The PDK used here is IHP SG13G2 with a modified .lib file: the timing, capacitance and power values were changed, while the .lef, .gds and wire RC files are unchanged. All results below are for the modified .lib, and differ from what the original PDK gives.

==> src/rtl/sdram_port_arbiter.sv <==
// Shares one SDRAM port between the display read path (priority) and the loader
// write path (vertical blank only). Optional abort statistics under `ARB_STATS_EN.
module sdram_port_arbiter #(
  parameter int unsigned LEN_W = 8,
  parameter int unsigned GUARD = 2,
  parameter int unsigned CNT_W = 16
) (
  input  logic             iCLK,
  input  logic             iRST,
  input  logic             iNewFrame,
  input  logic             iEndFrame,
  input  logic             iDISP_REQ,
  output logic             oDISP_GNT,
  input  logic             iLOAD_REQ,
  input  logic [LEN_W-1:0] iLOAD_LEN,
  input  logic             iLOAD_VALID,
  output logic             oLOAD_GNT,
  output logic             oLOAD_DONE,
  output logic             oLOAD_ABORT,
  output logic [LEN_W-1:0] oLOAD_LEFT,
  input  logic             iSDRAM_WAIT,
  output logic             oSDRAM_SEL,
  output logic             oSDRAM_RD,
  output logic             oSDRAM_WR,
  output logic [CNT_W-1:0] oABORT_CNT
);

  localparam int unsigned GW = 4;

  typedef enum logic [1:0] {IDLE, DISP, LOAD, TURN} state_t;

  state_t           state, state_nxt;
  logic [LEN_W-1:0] beat_cnt, beat_cnt_nxt;
  logic [GW-1:0]    turn_cnt, turn_cnt_nxt;
  logic             blank_q, blank_eff;
  logic             done_nxt, abort_nxt;
  logic [LEN_W-1:0] left_nxt;
  logic             beat_acc;

  // A same-cycle frame pulse takes effect immediately; new frame beats end frame.
  assign blank_eff = iNewFrame ? 1'b0 : (iEndFrame ? 1'b1 : blank_q);
  assign beat_acc  = (state == LOAD) & iLOAD_VALID & ~iSDRAM_WAIT;

  assign oDISP_GNT  = (state == DISP);
  assign oLOAD_GNT  = (state == LOAD);
  assign oSDRAM_SEL = (state == LOAD);
  assign oSDRAM_RD  = (state == DISP) & iDISP_REQ;
  assign oSDRAM_WR  = beat_acc;

  // Next-state and pulse generation.
  always_comb begin
    state_nxt    = state;
    beat_cnt_nxt = beat_cnt;
    turn_cnt_nxt = turn_cnt;
    done_nxt     = 1'b0;
    abort_nxt    = 1'b0;
    left_nxt     = oLOAD_LEFT;
    case (state)
      IDLE: begin
        if (iDISP_REQ) begin
          state_nxt = DISP;
        end else if (iLOAD_REQ && blank_eff && !oLOAD_DONE) begin
          // The !oLOAD_DONE term stops a zero-length request re-firing while its pulse is out.
          if (iLOAD_LEN != '0) begin
            state_nxt    = LOAD;
            beat_cnt_nxt = iLOAD_LEN;
            left_nxt     = '0;
          end else begin
            done_nxt = 1'b1;
          end
        end
      end
      DISP: begin
        if (!iDISP_REQ) state_nxt = IDLE;
      end
      LOAD: begin
        if (beat_acc && beat_cnt == LEN_W'(1)) begin
          done_nxt     = 1'b1;
          state_nxt    = TURN;
          turn_cnt_nxt = GW'(GUARD - 1);
          beat_cnt_nxt = '0;
        end else if (iNewFrame || iDISP_REQ) begin
          abort_nxt    = 1'b1;
          left_nxt     = beat_cnt - LEN_W'(beat_acc);
          state_nxt    = TURN;
          turn_cnt_nxt = GW'(GUARD - 1);
          beat_cnt_nxt = '0;
        end else if (beat_acc) begin
          beat_cnt_nxt = beat_cnt - LEN_W'(1);
        end
      end
      TURN: begin
        if (turn_cnt == '0) state_nxt = IDLE;
        else turn_cnt_nxt = turn_cnt - GW'(1);
      end
      default: state_nxt = IDLE;
    endcase
  end

  always_ff @(posedge iCLK or posedge iRST) begin
    if (iRST) begin
      state       <= IDLE;
      beat_cnt    <= '0;
      turn_cnt    <= '0;
      blank_q     <= 1'b1;
      oLOAD_DONE  <= 1'b0;
      oLOAD_ABORT <= 1'b0;
      oLOAD_LEFT  <= '0;
    end else begin
      state       <= state_nxt;
      beat_cnt    <= beat_cnt_nxt;
      turn_cnt    <= turn_cnt_nxt;
      blank_q     <= blank_eff;
      oLOAD_DONE  <= done_nxt;
      oLOAD_ABORT <= abort_nxt;
      oLOAD_LEFT  <= left_nxt;
    end
  end

`ifdef ARB_STATS_EN
  logic [CNT_W-1:0] abort_cnt;

  // Counts in step with the abort pulse and sticks at all-ones.
  always_ff @(posedge iCLK or posedge iRST) begin
    if (iRST) begin
      abort_cnt <= '0;
    end else if (abort_nxt && abort_cnt != '1) begin
      abort_cnt <= abort_cnt + CNT_W'(1);
    end
  end

  assign oABORT_CNT = abort_cnt;
`else
  assign oABORT_CNT = '0;
`endif

endmodule
==> config.mk <==
export PLATFORM = ihp-sg13g2
export DESIGN_NAME = sdram_port_arbiter
export DESIGN_NICKNAME = d
export VERILOG_FILES = /design/src/rtl/sdram_port_arbiter.sv
export SDC_FILE = /design/constraint.sdc
export NUM_CORES = 1
export LEC_CHECK = 0
export BUFFER_PORTS_ARGS = -buffer_cell sg13g2_buf_4
export CAP_MARGIN = 0
export CORE_ASPECT_RATIO = 0.9
export CORE_MARGIN = 20
export CORE_UTILIZATION = 30
export DETAILED_ROUTE_END_ITERATION = 6
export LIB_FILES = /design/modified/sg13g2_stdcell_typ_1p20V_25C.lib
export SYNTH_ARGS = -nofsm -noshare
export SYNTH_HDL_FRONTEND = slang
export SYNTH_SLANG_ARGS = --single-unit
==> constraint.sdc <==
create_clock -name iCLK -period 1.4 [get_ports iCLK]
set_input_delay 0.21 -clock iCLK [delete_from_list [all_inputs] [get_ports iCLK]]
set_output_delay 0.21 -clock iCLK [all_outputs]
set_load 0.05 [all_outputs]
==> ihp-sg13g2_excerpts/config.mk <==
# Some lines of ihp-sg13g2/config.mk
# The design's config.mk overrides what is set with ?=.
export DONT_USE_CELLS += \
sg13g2_lgcp_1 \
sg13g2_sighold \
sg13g2_slgcp_1 \
sg13g2_dfrbp_2
export IO_PLACER_V ?= Metal2
export IO_PLACER_H ?= Metal3
export MIN_ROUTING_LAYER    ?= Metal2
export MAX_ROUTING_LAYER    ?= Metal5
==> ihp-sg13g2_excerpts/tech.lef <==
# Some lines of ihp-sg13g2/lef/sg13g2_tech.lef
LAYER Metal2
  TYPE ROUTING ;
  DIRECTION VERTICAL ;
  PITCH 0.48 ;
  WIDTH 0.20 ;
END Metal2
LAYER Metal3
  TYPE ROUTING ;
  DIRECTION HORIZONTAL ;
  PITCH 0.42 ;
  WIDTH 0.20 ;
END Metal3
LAYER Metal4
  TYPE ROUTING ;
  DIRECTION VERTICAL ;
  PITCH 0.48 ;
  WIDTH 0.20 ;
END Metal4
LAYER Metal5
  TYPE ROUTING ;
  DIRECTION HORIZONTAL ;
  PITCH 0.42 ;
  WIDTH 0.20 ;
END Metal5
# Some lines of ihp-sg13g2/lef/sg13g2_stdcell.lef
SITE CoreSite
  CLASS CORE ;
  SIZE 0.48 BY 3.78 ;
END CoreSite
==> ihp-sg13g2_excerpts/setRC.tcl <==
# Some lines of ihp-sg13g2/setRC.tcl
# Resistance in kohm and capacitance in pF, per um of wire. Final timing uses extracted values instead.
set_layer_rc -layer Metal2 -resistance 2.53519E-03 -capacitance 1.69121E-04
set_layer_rc -layer Metal3 -resistance 1.54329E-03 -capacitance 1.82832E-04
set_layer_rc -layer Metal4 -resistance 6.31424E-04 -capacitance 1.66454E-04
set_layer_rc -layer Metal5 -resistance 6.84051E-04 -capacitance 8.57431E-05
set_wire_rc -signal -resistance 2.07259E-03 -capacitance 1.73072E-04
set_wire_rc -clock -resistance 2.48603E-03 -capacitance 1.44812E-04
==> ihp-sg13g2_excerpts/modified/cells.lib <==
/* modified .lib: these are not the original PDK's values */
/* An excerpt, not the whole library; the values are the modified ones that the flow read. Cells:
   for some kinds of gate, the type with the most total area after synthesis (run 1). Some cells of
   the worst setup path after synthesis (run 1) are included. Some of that path's arcs have their
   delay table, with only the index points near the path's slews and loads. Where several tables fit
   an arc's edges, the slowest sets its delay; tables that set no delay on this path are left out.
   Further tables are examples, with their first few index points only. Everything else is left out.
   */
/* /design/modified/sg13g2_stdcell_typ_1p20V_25C.lib (modified) */
library (sg13g2_stdcell_typ_1p20V_25C) {
  delay_model : table_lookup;
  capacitive_load_unit (1,pf);
  leakage_power_unit : "1pW";
  time_unit : "1ns";
  voltage_unit : "1V";
  nom_voltage : 1.2;
  power_lut_template (POWER_7x7ds1) {
    variable_1 : input_transition_time;
    variable_2 : total_output_net_capacitance;
  }
  lu_table_template (TIMING_DELAY_7x7ds1) {
    variable_1 : input_net_transition;
    variable_2 : total_output_net_capacitance;
  }
  power_lut_template (passive_POWER_7x1ds1) {
    variable_1 : input_transition_time;
  }
  cell (sg13g2_a21oi_2) {
    area : 14.5152;
    pin (Y) {
      direction : "output";
      function : "!((A1*A2)+B1)";
      max_capacitance : 0.6;
      timing () {
        related_pin : "A2";
        timing_sense : negative_unate;
        timing_type : combinational;
        cell_fall (TIMING_DELAY_7x7ds1) {
          index_1 ("0.0966, 0.174");
          index_2 ("0.001, 0.0468");
          values ( \
            "0.0522124, 0.133237", \
            "0.0658438, 0.157761" \
          );
        }
      }
    }
    pin (A1) {
      direction : "input";
      capacitance : 0.00749882;
    }
    pin (A2) {
      direction : "input";
      capacitance : 0.00784356;
    }
    pin (B1) {
      direction : "input";
      capacitance : 0.00727574;
    }
  }
  cell (sg13g2_a22oi_1) {
    area : 10.8486;
    cell_leakage_power : 234.682;
    pin (Y) {
      direction : "output";
      function : "!((A1*A2)+(B1*B2))";
      max_capacitance : 0.3;
    }
    pin (A1) {
      direction : "input";
      capacitance : 0.00400366;
    }
    pin (A2) {
      direction : "input";
      capacitance : 0.00399344;
    }
    pin (B1) {
      direction : "input";
      capacitance : 0.00391885;
    }
    pin (B2) {
      direction : "input";
      capacitance : 0.00388985;
    }
  }
  cell (sg13g2_and2_1) {
    area : 9.072;
    cell_leakage_power : 123.849;
    pin (X) {
      direction : "output";
      function : "(A*B)";
      max_capacitance : 0.3;
      timing () {
        related_pin : "A";
        timing_sense : positive_unate;
        timing_type : combinational;
        cell_rise (TIMING_DELAY_7x7ds1) {
          index_1 ("0.0186, 0.0966");
          index_2 ("0.001, 0.0234, 0.039");
          values ( \
            "0.0351377, 0.0715935, 0.0947561", \
            "0.0521982, 0.0891699, 0.112292" \
          );
        }
      }
    }
    pin (A) {
      direction : "input";
      capacitance : 0.00282224;
    }
    pin (B) {
      direction : "input";
      capacitance : 0.00281509;
    }
  }
  cell (sg13g2_buf_1) {
    area : 7.2576;
    cell_leakage_power : 133.484;
    pin (X) {
      direction : "output";
      function : "A";
      max_capacitance : 0.3;
      timing () {
        related_pin : "A";
        timing_sense : positive_unate;
        timing_type : combinational;
        cell_rise (TIMING_DELAY_7x7ds1) {
          index_1 ("0.0186, 0.0966");
          index_2 ("0.001, 0.0234");
          values ( \
            "0.0487069, 0.113009", \
            "0.0813148, 0.146243" \
          );
        }
      }
    }
    pin (A) {
      direction : "input";
      capacitance : 0.00219549;
    }
  }
  cell (sg13g2_dfrbpq_1) {
    area : 48.9888;
    cell_leakage_power : 633.04;
    pin (Q) {
      direction : "output";
      function : "IQ";
      max_capacitance : 0.3;
      timing () {
        related_pin : "CLK";
        timing_sense : non_unate;
        timing_type : rising_edge;
        cell_fall (TIMING_DELAY_7x7ds1) {
          index_1 ("0.0186, 0.0966");
          index_2 ("0.0234, 0.039, 0.0648");
          values ( \
            "0.204936, 0.238856, 0.294842", \
            "0.241916, 0.275971, 0.331927" \
          );
        }
      }
    }
    pin (CLK) {
      direction : "input";
      capacitance : 0.00301895;
      internal_power () {
        rise_power (passive_POWER_7x1ds1) {
          index_1 ("0.0186, 0.0966, 0.174");
          values ( \
            "0.00994212, 0.00959445, 0.00961821" \
          );
        }
      }
    }
    pin (D) {
      direction : "input";
      capacitance : 0.00154739;
    }
    pin (RESET_B) {
      direction : "input";
      capacitance : 0.00554446;
    }
    ff (IQ,IQN) {
      clear : "RESET_B'";
      clocked_on : "CLK";
      next_state : "D";
    }
  }
  cell (sg13g2_inv_1) {
    area : 5.4432;
    cell_leakage_power : 53.5527;
    pin (Y) {
      direction : "output";
      function : "!(A)";
      max_capacitance : 0.3;
      timing () {
        related_pin : "A";
        timing_sense : negative_unate;
        timing_type : combinational;
        cell_rise (TIMING_DELAY_7x7ds1) {
          index_1 ("0.0186, 0.0966, 0.174");
          index_2 ("0.001, 0.0234");
          values ( \
            "0.0129558, 0.053485", \
            "0.025095, 0.0802488", \
            "0.0311594, 0.101449" \
          );
        }
      }
    }
    pin (A) {
      direction : "input";
      capacitance : 0.00272408;
    }
  }
  cell (sg13g2_mux2_1) {
    area : 18.144;
    cell_leakage_power : 253.729;
    pin (X) {
      direction : "output";
      function : "(!S*A0)+(S*A1)";
      max_capacitance : 0.3;
      timing () {
        related_pin : "S";
        timing_sense : negative_unate;
        timing_type : combinational;
        when : "(A0 * !A1)";
        cell_fall (TIMING_DELAY_7x7ds1) {
          index_1 ("0.174, 0.3294, 0.6408");
          index_2 ("0.001, 0.0234");
          values ( \
            "0.189401, 0.25397", \
            "0.219306, 0.283968", \
            "0.263049, 0.327734" \
          );
        }
      }
    }
    pin (A0) {
      direction : "input";
      capacitance : 0.00328105;
    }
    pin (A1) {
      direction : "input";
      capacitance : 0.00340384;
    }
    pin (S) {
      direction : "input";
      capacitance : 0.00595937;
    }
  }
  cell (sg13g2_nand2_1) {
    area : 7.2576;
    cell_leakage_power : 90.1826;
    pin (Y) {
      direction : "output";
      function : "!(A*B)";
      max_capacitance : 0.3;
    }
    pin (A) {
      direction : "input";
      capacitance : 0.00253962;
    }
    pin (B) {
      direction : "input";
      capacitance : 0.00262075;
    }
  }
  cell (sg13g2_nand2b_1) {
    area : 9.072;
    pin (Y) {
      direction : "output";
      function : "!(!A_N*B)";
      max_capacitance : 0.3;
      timing () {
        related_pin : "A_N";
        timing_sense : positive_unate;
        timing_type : combinational;
        cell_fall (TIMING_DELAY_7x7ds1) {
          index_1 ("0.0186, 0.0966, 0.174");
          index_2 ("0.001, 0.0234");
          values ( \
            "0.0563853, 0.142817", \
            "0.0853723, 0.172338", \
            "0.103356, 0.190589" \
          );
        }
      }
    }
    pin (A_N) {
      direction : "input";
      capacitance : 0.00197312;
    }
    pin (B) {
      direction : "input";
      capacitance : 0.00266233;
    }
  }
  cell (sg13g2_nor2_1) {
    area : 7.2576;
    cell_leakage_power : 97.8497;
    pin (Y) {
      direction : "output";
      function : "!(A+B)";
      max_capacitance : 0.3;
      internal_power () {
        related_pin : "B";
        rise_power (POWER_7x7ds1) {
          index_1 ("0.0186, 0.0966");
          index_2 ("0.001, 0.0234");
          values ( \
            "0.00154586, 0.001835", \
            "0.00148813, 0.00165971" \
          );
        }
      }
    }
    pin (A) {
      direction : "input";
      capacitance : 0.00334475;
    }
    pin (B) {
      direction : "input";
      capacitance : 0.00321097;
    }
  }
  cell (sg13g2_nor3_2) {
    area : 16.3296;
    pin (Y) {
      direction : "output";
      function : "!(A+B+C)";
      max_capacitance : 0.6;
      timing () {
        related_pin : "C";
        timing_sense : negative_unate;
        timing_type : combinational;
        cell_rise (TIMING_DELAY_7x7ds1) {
          index_1 ("0.0186, 0.0966");
          index_2 ("0.0468, 0.078");
          values ( \
            "0.152116, 0.234455", \
            "0.169703, 0.252473" \
          );
        }
      }
    }
    pin (A) {
      direction : "input";
      capacitance : 0.00633566;
    }
    pin (B) {
      direction : "input";
      capacitance : 0.00632698;
    }
    pin (C) {
      direction : "input";
      capacitance : 0.00612904;
    }
  }
  cell (sg13g2_nor4_2) {
    area : 21.7728;
    pin (Y) {
      direction : "output";
      function : "!(A+B+C+D)";
      max_capacitance : 0.6;
      timing () {
        related_pin : "C";
        timing_sense : negative_unate;
        timing_type : combinational;
        cell_rise (TIMING_DELAY_7x7ds1) {
          index_1 ("0.0186, 0.0966");
          index_2 ("0.001, 0.0468");
          values ( \
            "0.0548938, 0.219904", \
            "0.069099, 0.235577" \
          );
        }
      }
    }
    pin (A) {
      direction : "input";
      capacitance : 0.00633477;
    }
    pin (B) {
      direction : "input";
      capacitance : 0.00628888;
    }
    pin (C) {
      direction : "input";
      capacitance : 0.00623927;
    }
    pin (D) {
      direction : "input";
      capacitance : 0.00608737;
    }
  }
  cell (sg13g2_o21ai_1) {
    area : 9.072;
    cell_leakage_power : 226.686;
    pin (Y) {
      direction : "output";
      function : "!((A1+A2)*B1)";
      max_capacitance : 0.3;
      timing () {
        related_pin : "A1";
        timing_sense : negative_unate;
        timing_type : combinational;
        cell_rise (TIMING_DELAY_7x7ds1) {
          index_1 ("0.0186, 0.0966, 0.174");
          index_2 ("0.001, 0.0234, 0.039");
          values ( \
            "0.0554784, 0.18561, 0.274717", \
            "0.0791391, 0.212507, 0.301848", \
            "0.0945237, 0.235525, 0.325193" \
          );
        }
      }
      internal_power () {
        related_pin : "B1";
        rise_power (POWER_7x7ds1) {
          index_1 ("0.0186, 0.0966, 0.174");
          index_2 ("0.001, 0.0234");
          values ( \
            "0.00105295, 0.00137225", \
            "0.00095759, 0.0012255", \
            "0.00104978, 0.00113556" \
          );
        }
      }
    }
    pin (A1) {
      direction : "input";
      capacitance : 0.00300068;
    }
    pin (A2) {
      direction : "input";
      capacitance : 0.00297313;
    }
    pin (B1) {
      direction : "input";
      capacitance : 0.00285657;
    }
  }
  cell (sg13g2_or2_1) {
    area : 9.072;
    cell_leakage_power : 195.321;
    pin (X) {
      direction : "output";
      function : "(A+B)";
      max_capacitance : 0.3;
      timing () {
        related_pin : "A";
        timing_sense : positive_unate;
        timing_type : combinational;
        cell_rise (TIMING_DELAY_7x7ds1) {
          index_1 ("0.0186, 0.0966");
          index_2 ("0.001, 0.0234, 0.039");
          values ( \
            "0.0298744, 0.0648407, 0.0878602", \
            "0.0495711, 0.0848148, 0.107862" \
          );
        }
      }
    }
    pin (A) {
      direction : "input";
      capacitance : 0.00246875;
    }
    pin (B) {
      direction : "input";
      capacitance : 0.00229712;
    }
  }
  cell (sg13g2_tielo) {
    area : 7.2576;
    cell_leakage_power : 80.9872;
    pin (L_LO) {
      direction : "output";
      function : "0";
    }
  }
  cell (sg13g2_xnor2_1) {
    area : 14.5152;
    cell_leakage_power : 274.621;
    pin (Y) {
      direction : "output";
      function : "!(A^B)";
      max_capacitance : 0.3;
      timing () {
        related_pin : "A";
        timing_sense : non_unate;
        timing_type : combinational;
        cell_rise (TIMING_DELAY_7x7ds1) {
          index_1 ("0.0186, 0.0966");
          index_2 ("0.001, 0.0234");
          values ( \
            "0.0440608, 0.150996", \
            "0.0663696, 0.177052" \
          );
        }
      }
    }
    pin (A) {
      direction : "input";
      capacitance : 0.00545314;
    }
    pin (B) {
      direction : "input";
      capacitance : 0.00493566;
    }
  }
}
The following results are with the modified .lib, not the original.
After elaboration in Yosys (flattened, before gate mapping)
Cells that the tools add are included.
{ "totals": {"ff_bits": 25, "elab_cells": 79, "inputBits": 16, "output_inout_bits": 31} }
{ "classes": {"n_eq_ne": 16, "addsub": 3, "muxes": 35, "bitwise": 4, "reduce_logical": 14} }
{ "op_table": {"columns": ["op", "count"], "rows": [
  ["8-bit 2-to-1 mux", 11],
  ["8-bit case mux with 2 select lines", 2],
  ["2-bit 2-to-1 mux", 7],
  ["2-bit inequality test (second input constant)", 7],
  ["4-bit 2-to-1 mux", 3],
  ["5-bit AND reduction", 2],
  ["1-bit 2-to-1 mux", 9],
  ["8-bit by 1-bit equality test with 1-bit output (second input constant)", 1],
  ["2-bit case mux with 4 select lines", 1],
  ["4-bit case mux with 2 select lines", 1],
  ["8-bit nonzero test", 1],
  ["8-bit by 1-bit subtractor with 8-bit output", 1],
  ["8-bit by 1-bit subtractor with 8-bit output (second input constant)", 1],
  ["3-bit inequality test (second input constant)", 2],
  ["6-bit AND reduction", 1],
  ["2-bit equality test (second input constant)", 2],
  ["4-bit logical NOT", 1],
  ["4-bit by 1-bit inequality test with 1-bit output (second input constant)", 1],
  ["2-bit nonzero test", 2],
  ["4-bit by 1-bit subtractor with 4-bit output (second input constant)", 1],
  ["1-bit bitwise AND", 3],
  ["1-bit logical AND", 3],
  ["3-bit by 1-bit inequality test with 1-bit output (second input constant)", 1],
  ["3-bit AND reduction", 1],
  ["7 further kinds", 7]
]} }

Depth between registers and ports, before layout
Gate-level depths: netlist (run 1).
{ "logic_depth": {"word_depth": 7, "depth_mapped": 8, "mapped_depth_nobuf": 6} }

Worst setup path before layout (run 1)
Ideal clock, no wire load.
{ "synth_path": {"path_type": "register -> register", "startpoint": "reg oLOAD_DONE", "endpoint": "reg oLOAD_LEFT[0]", "setup_ns": 0.121, "n_path_buf": 0, "required_time_ns": 1.279, "path_stages_with_launch": 6, "arrival_ns": 0.953, "slack_ns": 0.326, "period_less_slack_ns": 1.074, "path_cell_list": "dfrbpq_1 nand2b_1 nor4_2 a21oi_2 nor3_2 mux2_1"} }
{ "synth_via": {"elab_chain_len": 4} }
{ "synth_rtl": {"columns": ["item", "line", "rtl"], "rows": [
  ["from (decl)", "18", "output logic oLOAD_DONE,"],
  ["from (signal assigned)", "114", "oLOAD_DONE <= done_nxt;"],
  ["1-bit logical NOT", "62", "end else if (iLOAD_REQ && blank_eff && !oLOAD_DONE) begin"],
  ["1-bit logical AND", "62", null],
  ["2-bit inequality test (no line)", null, null],
  ["6-bit AND reduction (no line)", null, null],
  ["to (signal assigned)", "116", "oLOAD_LEFT <= left_nxt;"],
  ["to (decl)", "20", "output logic [LEN_W-1:0] oLOAD_LEFT,"]
]} }
No other way between the ends.
A chain may end at the register's enable or synchronous reset.

Worst setup path after layout (run 1)
{ "layout_path": {"startpoint": "reg state[1]", "endpoint": "out oSDRAM_WR"} }
{ "layout_via": {"elab_chain_len": 3} }
{ "layout_rtl": {"columns": ["item", "line", "rtl"], "rows": [
  ["from (decl)", "32", "state_t state, state_nxt;"],
  ["from (signal assigned)", "110", "state <= state_nxt;"],
  ["2-bit equality test", "42", "assign beat_acc = (state == LOAD) & iLOAD_VALID & ~iSDRAM_WAIT;"],
  ["1-bit bitwise AND (2 in a row)", "42", null],
  ["to (decl)", "24", "output logic oSDRAM_WR,"]
]} }
No other way between the ends.

Use of the excerpt's cells after synthesis (run 1)
{ "synth_cells_by_type": {"columns": ["cell_type", "count", "area_um2"], "rows": [
  ["dfrbpq_1", 25, 1224.7],
  ["nor2_1", 24, 174.2],
  ["o21ai_1", 18, 163.3],
  ["buf_1", 22, 159.7],
  ["mux2_1", 8, 145.2],
  ["xnor2_1", 8, 116.1],
  ["a22oi_1", 6, 65.1],
  ["or2_1", 6, 54.4],
  ["nand2_1", 7, 50.8],
  ["nand2b_1", 5, 45.4],
  ["inv_1", 8, 43.5],
  ["nor3_2", 2, 32.7],
  ["and2_1", 3, 27.2],
  ["nor4_2", 1, 21.8],
  ["a21oi_2", 1, 14.5],
  ["tielo", 1, 7.3],
  ["types not in the excerpt (11)", 35, 368.3],
  ["all cells", 180, 2714.1]
]} }

Worst setup path after synthesis (run 1), arc by arc
Ideal clock, no wire load.
{ "synth_launch": {"path_type": "register -> register", "launch_clk_at_ns": 0.0000} }
{ "synth_arcs": {"columns": ["cell_type", "arc", "edge_in_out", "in_slew_ns", "output_load_pF", "arc_delay_ns", "out_arrival_ns"], "rows": [
  ["dfrbpq_1", "CLK to Q", "rise to fall", 0.0000, 0.0520, 0.2581, 0.2581],
  ["nand2b_1", "A_N to Y", "fall to fall", 0.1604, 0.0062, 0.1205, 0.3786],
  ["nor4_2", "C to Y", "fall to rise", 0.0488, 0.0134, 0.1054, 0.4840],
  ["a21oi_2", "A2 to Y", "rise to fall", 0.1049, 0.0288, 0.1036, 0.5876],
  ["nor3_2", "C to Y", "fall to rise", 0.0809, 0.0481, 0.1696, 0.7572],
  ["mux2_1", "S to X", "rise to fall", 0.1979, 0.0016, 0.1956, 0.9528]
]} }
{ "synth_capture": {"arrival_ns": 0.9528, "required_time_ns": 1.2793, "slack_ns": 0.3264} }

The following results are with the modified .lib, not the original.
==> results of run 1 <==
==> worst max-delay path, stage by stage (launching register included) <==
cell and delay, ns:
dfrbpq_1 0.24, nand2b_1 0.09, buf_1 0.13, nor2_1 0.08, buf_4 0.15
==> layout make-up <==
class                      instances  area share, %
clock buffer                       5           2.24
multi-input combinational        121           38.1
inverter                           9           1.57
tie                               16           3.59
timing repair buffer              42           16.1
sequential                        25           37.8
clock inverter                     3          0.504
==> synthesized netlist by cell type, drive strengths merged <==
library cell,count
xnor2,8
or2,7
nor2b,4
nand3,2
nand2,7
and2,3
nor3,8
or3,3
a21oi,8
a21o,2
a22oi,6
tielo,1
nor2,24
dfrbpq,25
inv,9
o21ai,18
mux2,8
nand2b,5
buf,24
nor4,8
==> report_power, final <==
part | switching (W) | internal [W]
combinational | 0.000593 | 0.000269
sequential | 0.000154 | 0.00116
clock | 0.000158 | 0.0000988
total | 0.000905 | 0.00153
==> worst max path at each step <==
stage	startpoint	end
5_1_grt	state[1]	oSDRAM_WR
6_report	state[1]	oSDRAM_WR
2_1_floorplan	oLOAD_DONE	oLOAD_LEFT[0]
3_3_place_gp	iLOAD_REQ	oLOAD_LEFT[3]
3_5_place_dp	iLOAD_REQ	oLOAD_LEFT[4]
4_1_cts	state[1]	oSDRAM_WR
==> sequential cells by signal, indices dropped and copies added (netlist names) <==
signal,count
blank_q,1
oLOAD_LEFT,8
beat_cnt,8
turn_cnt,4
state,2
oLOAD_DONE,1
oLOAD_ABORT,1
==> per-layer routing <==
metal	vias to the layer above	wire (um)	GRT usage (%)
Metal1	676	-	-
Metal2	550	2530	8.63
Metal3	16	2660	7.49
Metal4	2	88	0.125
Metal5	-	5	0
==> metrics by stage <==
| stage | std cells | area [um^2] | worst slack, ns | utilization, % |
|---|---|---|---|---|
| after global placement | 213 | 3150 | 0.324 | 36.3 |
| after detailed placement | 213 | 3150 | 0.328 | 36.3 |
| final | 221 | 3240 | 0.307 | 37.3 |
| after CTS | 221 | 3240 | 0.284 | 37.3 |
| after floorplan | 195 | 2820 | 0.326 | - |
| after global routing | 221 | 3240 | 0.207 | 37.3 |
==> cell families after synthesis <==
logic type,Yosys count,share of synthesized area [%]
AO/OA/AOI/OAI,34,12.2
XOR/XNOR,8,4.28
buffers and inverters,33,9.16
flip-flops,25,45.1
multiplexers,8,5.35
other,1,0.267
AND/OR/NAND/NOR,71,23.6
==> flow_summary.yaml, run 1 <==
final_layout:
  regArea_um2: 1220
  area_delta_synth_final_pct: 19.3
  final_cell_mix: "buf_4, dfrbpq_1, nor2_1"
  drive_gt1_share_pct: 18.6
  multi_input_area_um2: 1230
  final_common_cell: "buf_4"
  num-fill-cells: 573
  n_antenna_cell: 0
  nets: 236
place:
  portBuffers: 30
  place.detailed.hpwl_mm: 4.42
  place_congestion: 0.518
drt:
  dr.pass1.iters: 4
  wire_per_inst_um: 23.9
  drt_iter0_drc: 26
  wirelength_mm: 5.29
  drc: 0
  vias_per_cell: 5.63
  ant_nets: 0
  vias: 1244
clocking:
  cts.path.max_buffers: 2
  cts.reportedPaths.clkPinSlew_ns: 0.04
  numCtsBuffers: 5
  clk_latency_ns: 0.19
  holdBufCountCts: 0
  htreeDepth: 2
  post_cts_resized: 0
  clkSinkCount: 25
  cts_tree: "built"
  clockRootBuffer: "buf_4"
  postCtsSetupBuffers: 0
global_route:
  grt_pass1_wl_mm: 8.27
  grt_max_degree: 9
  grt_overflow: 0
  grt_util_all_layers_pct: 4.04
  grt_pass1_vias: 1353
  antenna_found_initial: 0
timing:
  final_hold_viol_count: 0
  whs_ns: 0.166
  slew_headroom_pct: 90.5
  setup_viol: 0
  drv_fanout: 0
  fin_crit_ns: 1.09
  clock_skew_ns: 0.00549
  fmax_mhz: 915
  worstMarginPinSlew_ns: 0.239
  tns_ns: 0
  min_period_over_period_pct: 78.1
  finalMaxSlewViolations: 0
  rsz0062_at_grt: "false"
die:
  start_util_pct: 31.3
  fp.dieW_um: 140
  fp.dieH_um: 130
  coreArea_um2: 8680
  taps: 0
  dieArea_um2: 18300
  ios: 47
  rows: 23
worst_setup_path:
  reg2reg_from: "oLOAD_DONE"
  critical_path_arrival_ns: 0.88
  worstSetupStartpointType: "flip-flop"
  crit_fanout: 7
  ff2ff_path_depth: 5
  r2r_setup_slack_ns: 0.41
  cp.required_ns: 1.19
  crit_type: "reg -> out"
  rr_endpoint: "oLOAD_LEFT[7]"
  endpoint_kind: "output pin"
synthesis:
  yosys.area.top_type: "dfrbpq_1"
  seq_area_frac_synth_pct: 45.1
  yosysWarnings: 1
  synthCells: 180
  yosysTopAreaCellShare_pct: 45.1
  synthTopCellsByArea: "dfrbpq_1, nor2_1, o21ai_1"
  ys_seq_elements: 25
  netlist-cell-type-count: 27
  synth_area_um2: 2710
  synth_area_per_cell_um2: 15.1
job:
  cap_viol_max_count: 0
run_status:
  status: "finished, final reports clean"
pwr:
  cellLeakagePower_nw: 488
  power.density_nw_per_um2: 751
  ir_worst_vdd_v: 0.00523
  power_w: 0.00243
min_path:
  hp-start: "iNewFrame"
  whs_endpoint: "blank_q"
  min_path_cells: 2
  hold_class: "in -> reg"
No activity file was read; power rests on OpenSTA's default activity.
==> run 2: changes to the inputs <==
==> constraint.sdc (replaced) <==
create_clock -name iCLK -period 1 [get_ports iCLK]
set_input_delay 0.15 -clock iCLK [delete_from_list [all_inputs] [get_ports iCLK]]
set_output_delay 0.15 -clock iCLK [all_outputs]
set_load 0.05 [all_outputs]
The following results are with the modified .lib, not the original.
==> flow_summary.yaml, run 2 (synthesis gave the netlist of run 1 again) <==
timing:
  whs_ns: 0.102
  worstMarginPinSlew_ns: 0.189
  fmax_mhz: 1070
  finalMaxSlewViolations: 0
  setup_viol: 0
  rsz0062_at_grt: "false"
  drv_fanout: 0
  min_period_over_period_pct: 93.1
  clock_skew_ns: 0.00687
  fin_crit_ns: 0.931
  timing.final.ws_setup_ns: 0.0689
  slew_headroom_pct: 92.5
  final_hold_viol_count: 0
  tns_ns: 0
global_route:
  antenna_found_initial: 0
  grt_util_all_layers_pct: 4.10
  grt_pass1_vias: 1374
  grt_overflow: 0
  grt_max_degree: 9
  grt_pass1_wl_mm: 8.42
final_layout:
  nets: 237
  area_delta_synth_final_pct: 21.1
  drive_gt1_share_pct: 21.6
  num-fill-cells: 556
  final_common_cell: "buf_4"
  postLayoutCoreUtil_pct: 37.9
  final_cell_mix: "buf_4, nor2_1, dfrbpq_1"
  reg_top3: "beat_cnt x8, oLOAD_LEFT x8, turn_cnt x4"
  n_antenna_cell: 0
clocking:
  cts.reportedPaths.clkPinSlew_ns: 0.05
  htreeDepth: 2
  clk_latency_ns: 0.19
  numCtsBuffers: 5
  cts.path.max_buffers: 2
  postCtsSetupBuffers: 0
  clockRootBuffer: "buf_4"
  holdBufCountCts: 0
  cts_tree: "built"
  clkSinkCount: 25
  post_cts_resized: 0
pwr:
  p_sw_share_pct: 36.9
  power_w: 0.00345
  p_seq_share_pct: 52.2
  ir_worst_vdd_v: 0.00800
  p_int_w: 0.00217
  p_switching_w: 0.00127
  p_comb_share_pct: 37.3
  cellLeakagePower_nw: 490
  pwr-share-clk_pct: 10.6
  power.density_nw_per_um2: 1050
place:
  post-place-ws_ns: 0.0894
  portBuffers: 30
  place.detailed.hpwl_mm: 4.24
  place_congestion: 0.520
die:
  taps: 0
  fp.dieW_um: 140
  rows: 23
  ios: 47
  coreArea_um2: 8680
  start_util_pct: 31.3
  fp.dieH_um: 130
  dieArea_um2: 18300
drt:
  dr.pass1.iters: 3
  drc: 0
  vias_per_cell: 5.60
  wl_metal4_um: 30
  wire_per_inst_um: 23.4
  wl_metal3_mm: 2.61
  routedLengthmetal2_mm: 2.55
  vias: 1244
  ant_nets: 0
  wirelength_mm: 5.19
  drt_iter0_drc: 49
worst_setup_path:
  worstSetupStartpointType: "flip-flop"
  cp.required_ns: 0.85
  crit_fanout: 4
  endpoint_kind: "output pin"
  crit_type: "reg -> out"
  critical_path_arrival_ns: 0.78
job:
  cap_viol_max_count: 0
min_path:
  hold_class: "in -> reg"
run_status:
  status: "finished, final reports clean"
-- run 2: path summary, 6_finish.rpt --
| kind | from | endpoint | slack (ns) | cells after the start |
|---|---|---|---|---|
| setup / recovery | state[0] | oSDRAM_WR | 0.07 | 4 |
| hold / removal | iNewFrame | blank_q | 0.10 | 2 |
| setup reg to reg | state[0] | oLOAD_LEFT[4] | 0.10 | 7 |
| hold reg to reg | turn_cnt[3] | turn_cnt[3] | 0.28 | 2 |
| max in group asynchronous | iRST | state[1] | 0.52 | 3 |
| min in group asynchronous | iRST | turn_cnt[2] | 0.23 | 2 |
-- run 2: metrics by stage --
| step | instances | cell area (um^2) |
|---|---|---|
| finish | 222 | 3290 |
| global route | 222 | 3290 |
| floorplan | 195 | 2830 |
| global placement | 214 | 3190 |
| CTS | 222 | 3280 |
| detailed placement | 214 | 3190 |
-- run 2: critical path, stage by stage, from the launching register on --
cell and delay [ns]:
dfrbpq_1 0.19, nand2b_1 0.09, buf_1 0.11, nor2_1 0.09, buf_8 0.11
-- run 2: area by class of cell --
class / instances / area, um^2 / area share, %
inverter: 9 / 50.8 / 1.55
clock buffer: 5 / 72.6 / 2.21
tie: 16 / 116 / 3.53
timing repair buffer: 43 / 570 / 17.3
multi-input combinational: 121 / 1230 / 37.5
sequential: 25 / 1230 / 37.3
clock inverter: 3 / 16.3 / 0.497
-- run 2: power groups by stage --
stage	registers (W)	logic (W)	clock network, W
after global placement	0.00182	0.00127	0
after floorplan	0.00197	0.000740	0
final	0.00180	0.00128	0.000365
after global routing	0.00183	0.00142	0.000413
after detailed placement	0.00182	0.00128	0
after CTS	0.00180	0.00129	0.000373
-- run 2: layer usage --
layer	GRT usage (%)	up-vias	share of wire (%)
Metal5	0	-	0
Metal4	0	0	0.58
Metal3	7.30	8	50
Metal2	9.28	555	49
Metal1	-	681	-
==> run 3: changes to the inputs <==
--- a/config.mk
+++ b/config.mk
@@ -7,11 +7,14 @@
 export LEC_CHECK = 0
 export BUFFER_PORTS_ARGS = -buffer_cell sg13g2_buf_4
 export CAP_MARGIN = 0
+export CELL_PAD_IN_SITES_DETAIL_PLACEMENT = 0
+export CELL_PAD_IN_SITES_GLOBAL_PLACEMENT = 1
 export CORE_ASPECT_RATIO = 0.9
 export CORE_MARGIN = 20
-export CORE_UTILIZATION = 30
+export CORE_UTILIZATION = 37
 export DETAILED_ROUTE_END_ITERATION = 6
 export LIB_FILES = /design/modified/sg13g2_stdcell_typ_1p20V_25C.lib
+export PLACE_DENSITY_LB_ADDON = 0.1
 export SYNTH_ARGS = -nofsm -noshare
 export SYNTH_HDL_FRONTEND = slang
 export SYNTH_SLANG_ARGS = --single-unit
The following results are with the modified .lib, not the original.
==> flow_summary.yaml, run 3 (synthesis gave the netlist of run 1 again) <==
timing:
  tns_ns: 0
  setup_viol: 0
  slew_headroom_pct: 91.2
  timing.final.ws_setup_ns: 0.0759
  fin_crit_ns: 0.924
  worstMarginPinSlew_ns: 0.220
  fmax_mhz: 1080
  final_hold_viol_count: 0
  drv_fanout: 0
  min_period_over_period_pct: 92.4
  clock_skew_ns: 0.00429
  whs_ns: 0.100
  rsz0062_at_grt: "false"
  finalMaxSlewViolations: 0
global_route:
  grt_overflow: 0
  grt_util_all_layers_pct: 5.00
  grt_pass1_wl_mm: 8.60
  grt_max_degree: 9
  grt_pass1_vias: 1411
  antenna_found_initial: 0
place:
  post-place-ws_ns: 0.0766
  dp_cells: 213
  portBuffers: 30
  place.detailed.hpwl_mm: 4.37
  place_congestion: 0.583
clocking:
  holdBufCountCts: 0
  clkSinkCount: 25
  numCtsBuffers: 5
  cts.path.max_buffers: 2
  clockRootBuffer: "buf_4"
  cts.reportedPaths.clkPinSlew_ns: 0.05
  cts_tree: "built"
  htreeDepth: 2
  clk_latency_ns: 0.20
pwr:
  p_switching_w: 0.00128
  cellLeakagePower_nw: 324
  p_seq_share_pct: 52.2
  p_sw_share_pct: 36.9
  power.density_nw_per_um2: 1050
  pwr-share-clk_pct: 10.5
  p_int_w: 0.00219
  p_comb_share_pct: 37.2
  power_w: 0.00347
  ir_worst_vdd_v: 0.00783
final_layout:
  drive_gt1_share_pct: 23.0
  reg_top3: "beat_cnt x8, oLOAD_LEFT x8, turn_cnt x4"
  num-fill-cells: 408
  area_delta_synth_final_pct: 21.9
  n_antenna_cell: 0
  nets: 237
  instances_no_fill: 222
  final_common_cell: "buf_4"
  final_cell_mix: "buf_4, nor2_1, dfrbpq_1"
run_status:
  status: "finished, final reports clean"
worst_setup_path:
  ff2ff_path_depth: 7
  crit_fanout: 8
  cp.required_ns: 1.08
  critical_path_arrival_ns: 1.00
  worstSetupStartpointType: "flip-flop"
  crit_type: "reg -> reg"
  endpoint_kind: "flip-flop"
die:
  fp.dieW_um: 130
  ios: 47
  rows: 20
  start_util_pct: 40.0
  taps: 0
  coreArea_um2: 6790
  fp.dieH_um: 121
  dieArea_um2: 15800
drt:
  drt_iter0_drc: 60
  wire_per_inst_um: 23.4
  ant_nets: 0
  wirelength_mm: 5.20
  vias: 1265
  dr.pass1.iters: 4
  drc: 0
  vias_per_cell: 5.70
min_path:
  min_path_cells: 2
  hold_class: "in -> reg"
job:
  cap_viol_max_count: 0
-- run 3: cell types whose count changed in the layout (fill, tap and decap cells not counted) --
cell / delta
buf_1: -1
buf_8: +1
dfrbpq_1: -1
dfrbpq_2: +1
nor2_1: -1
nor2_2: +1
-- run 3: power groups by stage --
stage / clock network, W / registers [W] / logic (W)
3_5_place_dp: 0 / 0.00183 / 0.00129
2_1_floorplan: 0 / 0.00197 / 0.000740
4_1_cts: 0.000377 / 0.00182 / 0.00130
5_1_grt: 0.000412 / 0.00185 / 0.00143
3_3_place_gp: 0 / 0.00182 / 0.00128
6_report: 0.000366 / 0.00181 / 0.00129
-- run 3: path summary, 6_finish.rpt --
| path | end | slack [ns] | from |
|---|---|---|---|
| setup / recovery | oLOAD_LEFT[2] | 0.08 | state[0] |
| hold / removal | blank_q | 0.10 | iNewFrame |
| setup reg to reg | oLOAD_LEFT[2] | 0.08 | state[0] |
| hold reg to reg | turn_cnt[3] | 0.26 | turn_cnt[3] |
| max in group asynchronous | oLOAD_LEFT[2] | 0.49 | iRST |
| min in group asynchronous | oLOAD_DONE | 0.22 | iRST |
-- run 3: area by class of cell --
type | count | area (um^2) | share of cell area (%)
clock buffers | 5 | 72.6 | 2.19
clock inverters | 3 | 16.3 | 0.494
inverters | 9 | 50.8 | 1.54
multi-input cells | 121 | 1240 | 37.4
flip-flops and latches | 25 | 1230 | 37.1
tie cells | 16 | 116 | 3.51
repair buffers | 43 | 586 | 17.7
-- run 3: layer usage --
| layer | vias to the layer above | wire (um) | global-route usage (%) |
|---|---|---|---|
| Metal2 | 575 | 2290 | 10.7 |
| Metal5 | - | 0 | 0 |
| Metal1 | 681 | - | - |
| Metal3 | 9 | 2880 | 9.42 |
| Metal4 | 0 | 26 | 0 |
-- run 3: repair_timing --
action,CTS,global route
gates resized for setup,2,3
setup buffers,0,1
setup endpoints to repair,1,11
-- run 3: stage by stage --
step	instance area [um^2]	util, %
after global placement	3190	47.1
after floorplan	2830	-
final	3310	48.7
after CTS	3290	48.6
after global routing	3310	48.7
after detailed placement	3190	47.1
-- run 3: critical path, stage by stage (launching register included) --
cell and delay (ns):
dfrbpq_2 0.21, nand2b_1 0.10, inv_2 0.05, nand3_1 0.13, nor3_2 0.08, nor3_2 0.03, buf_8 0.08, mux2_1 0.13
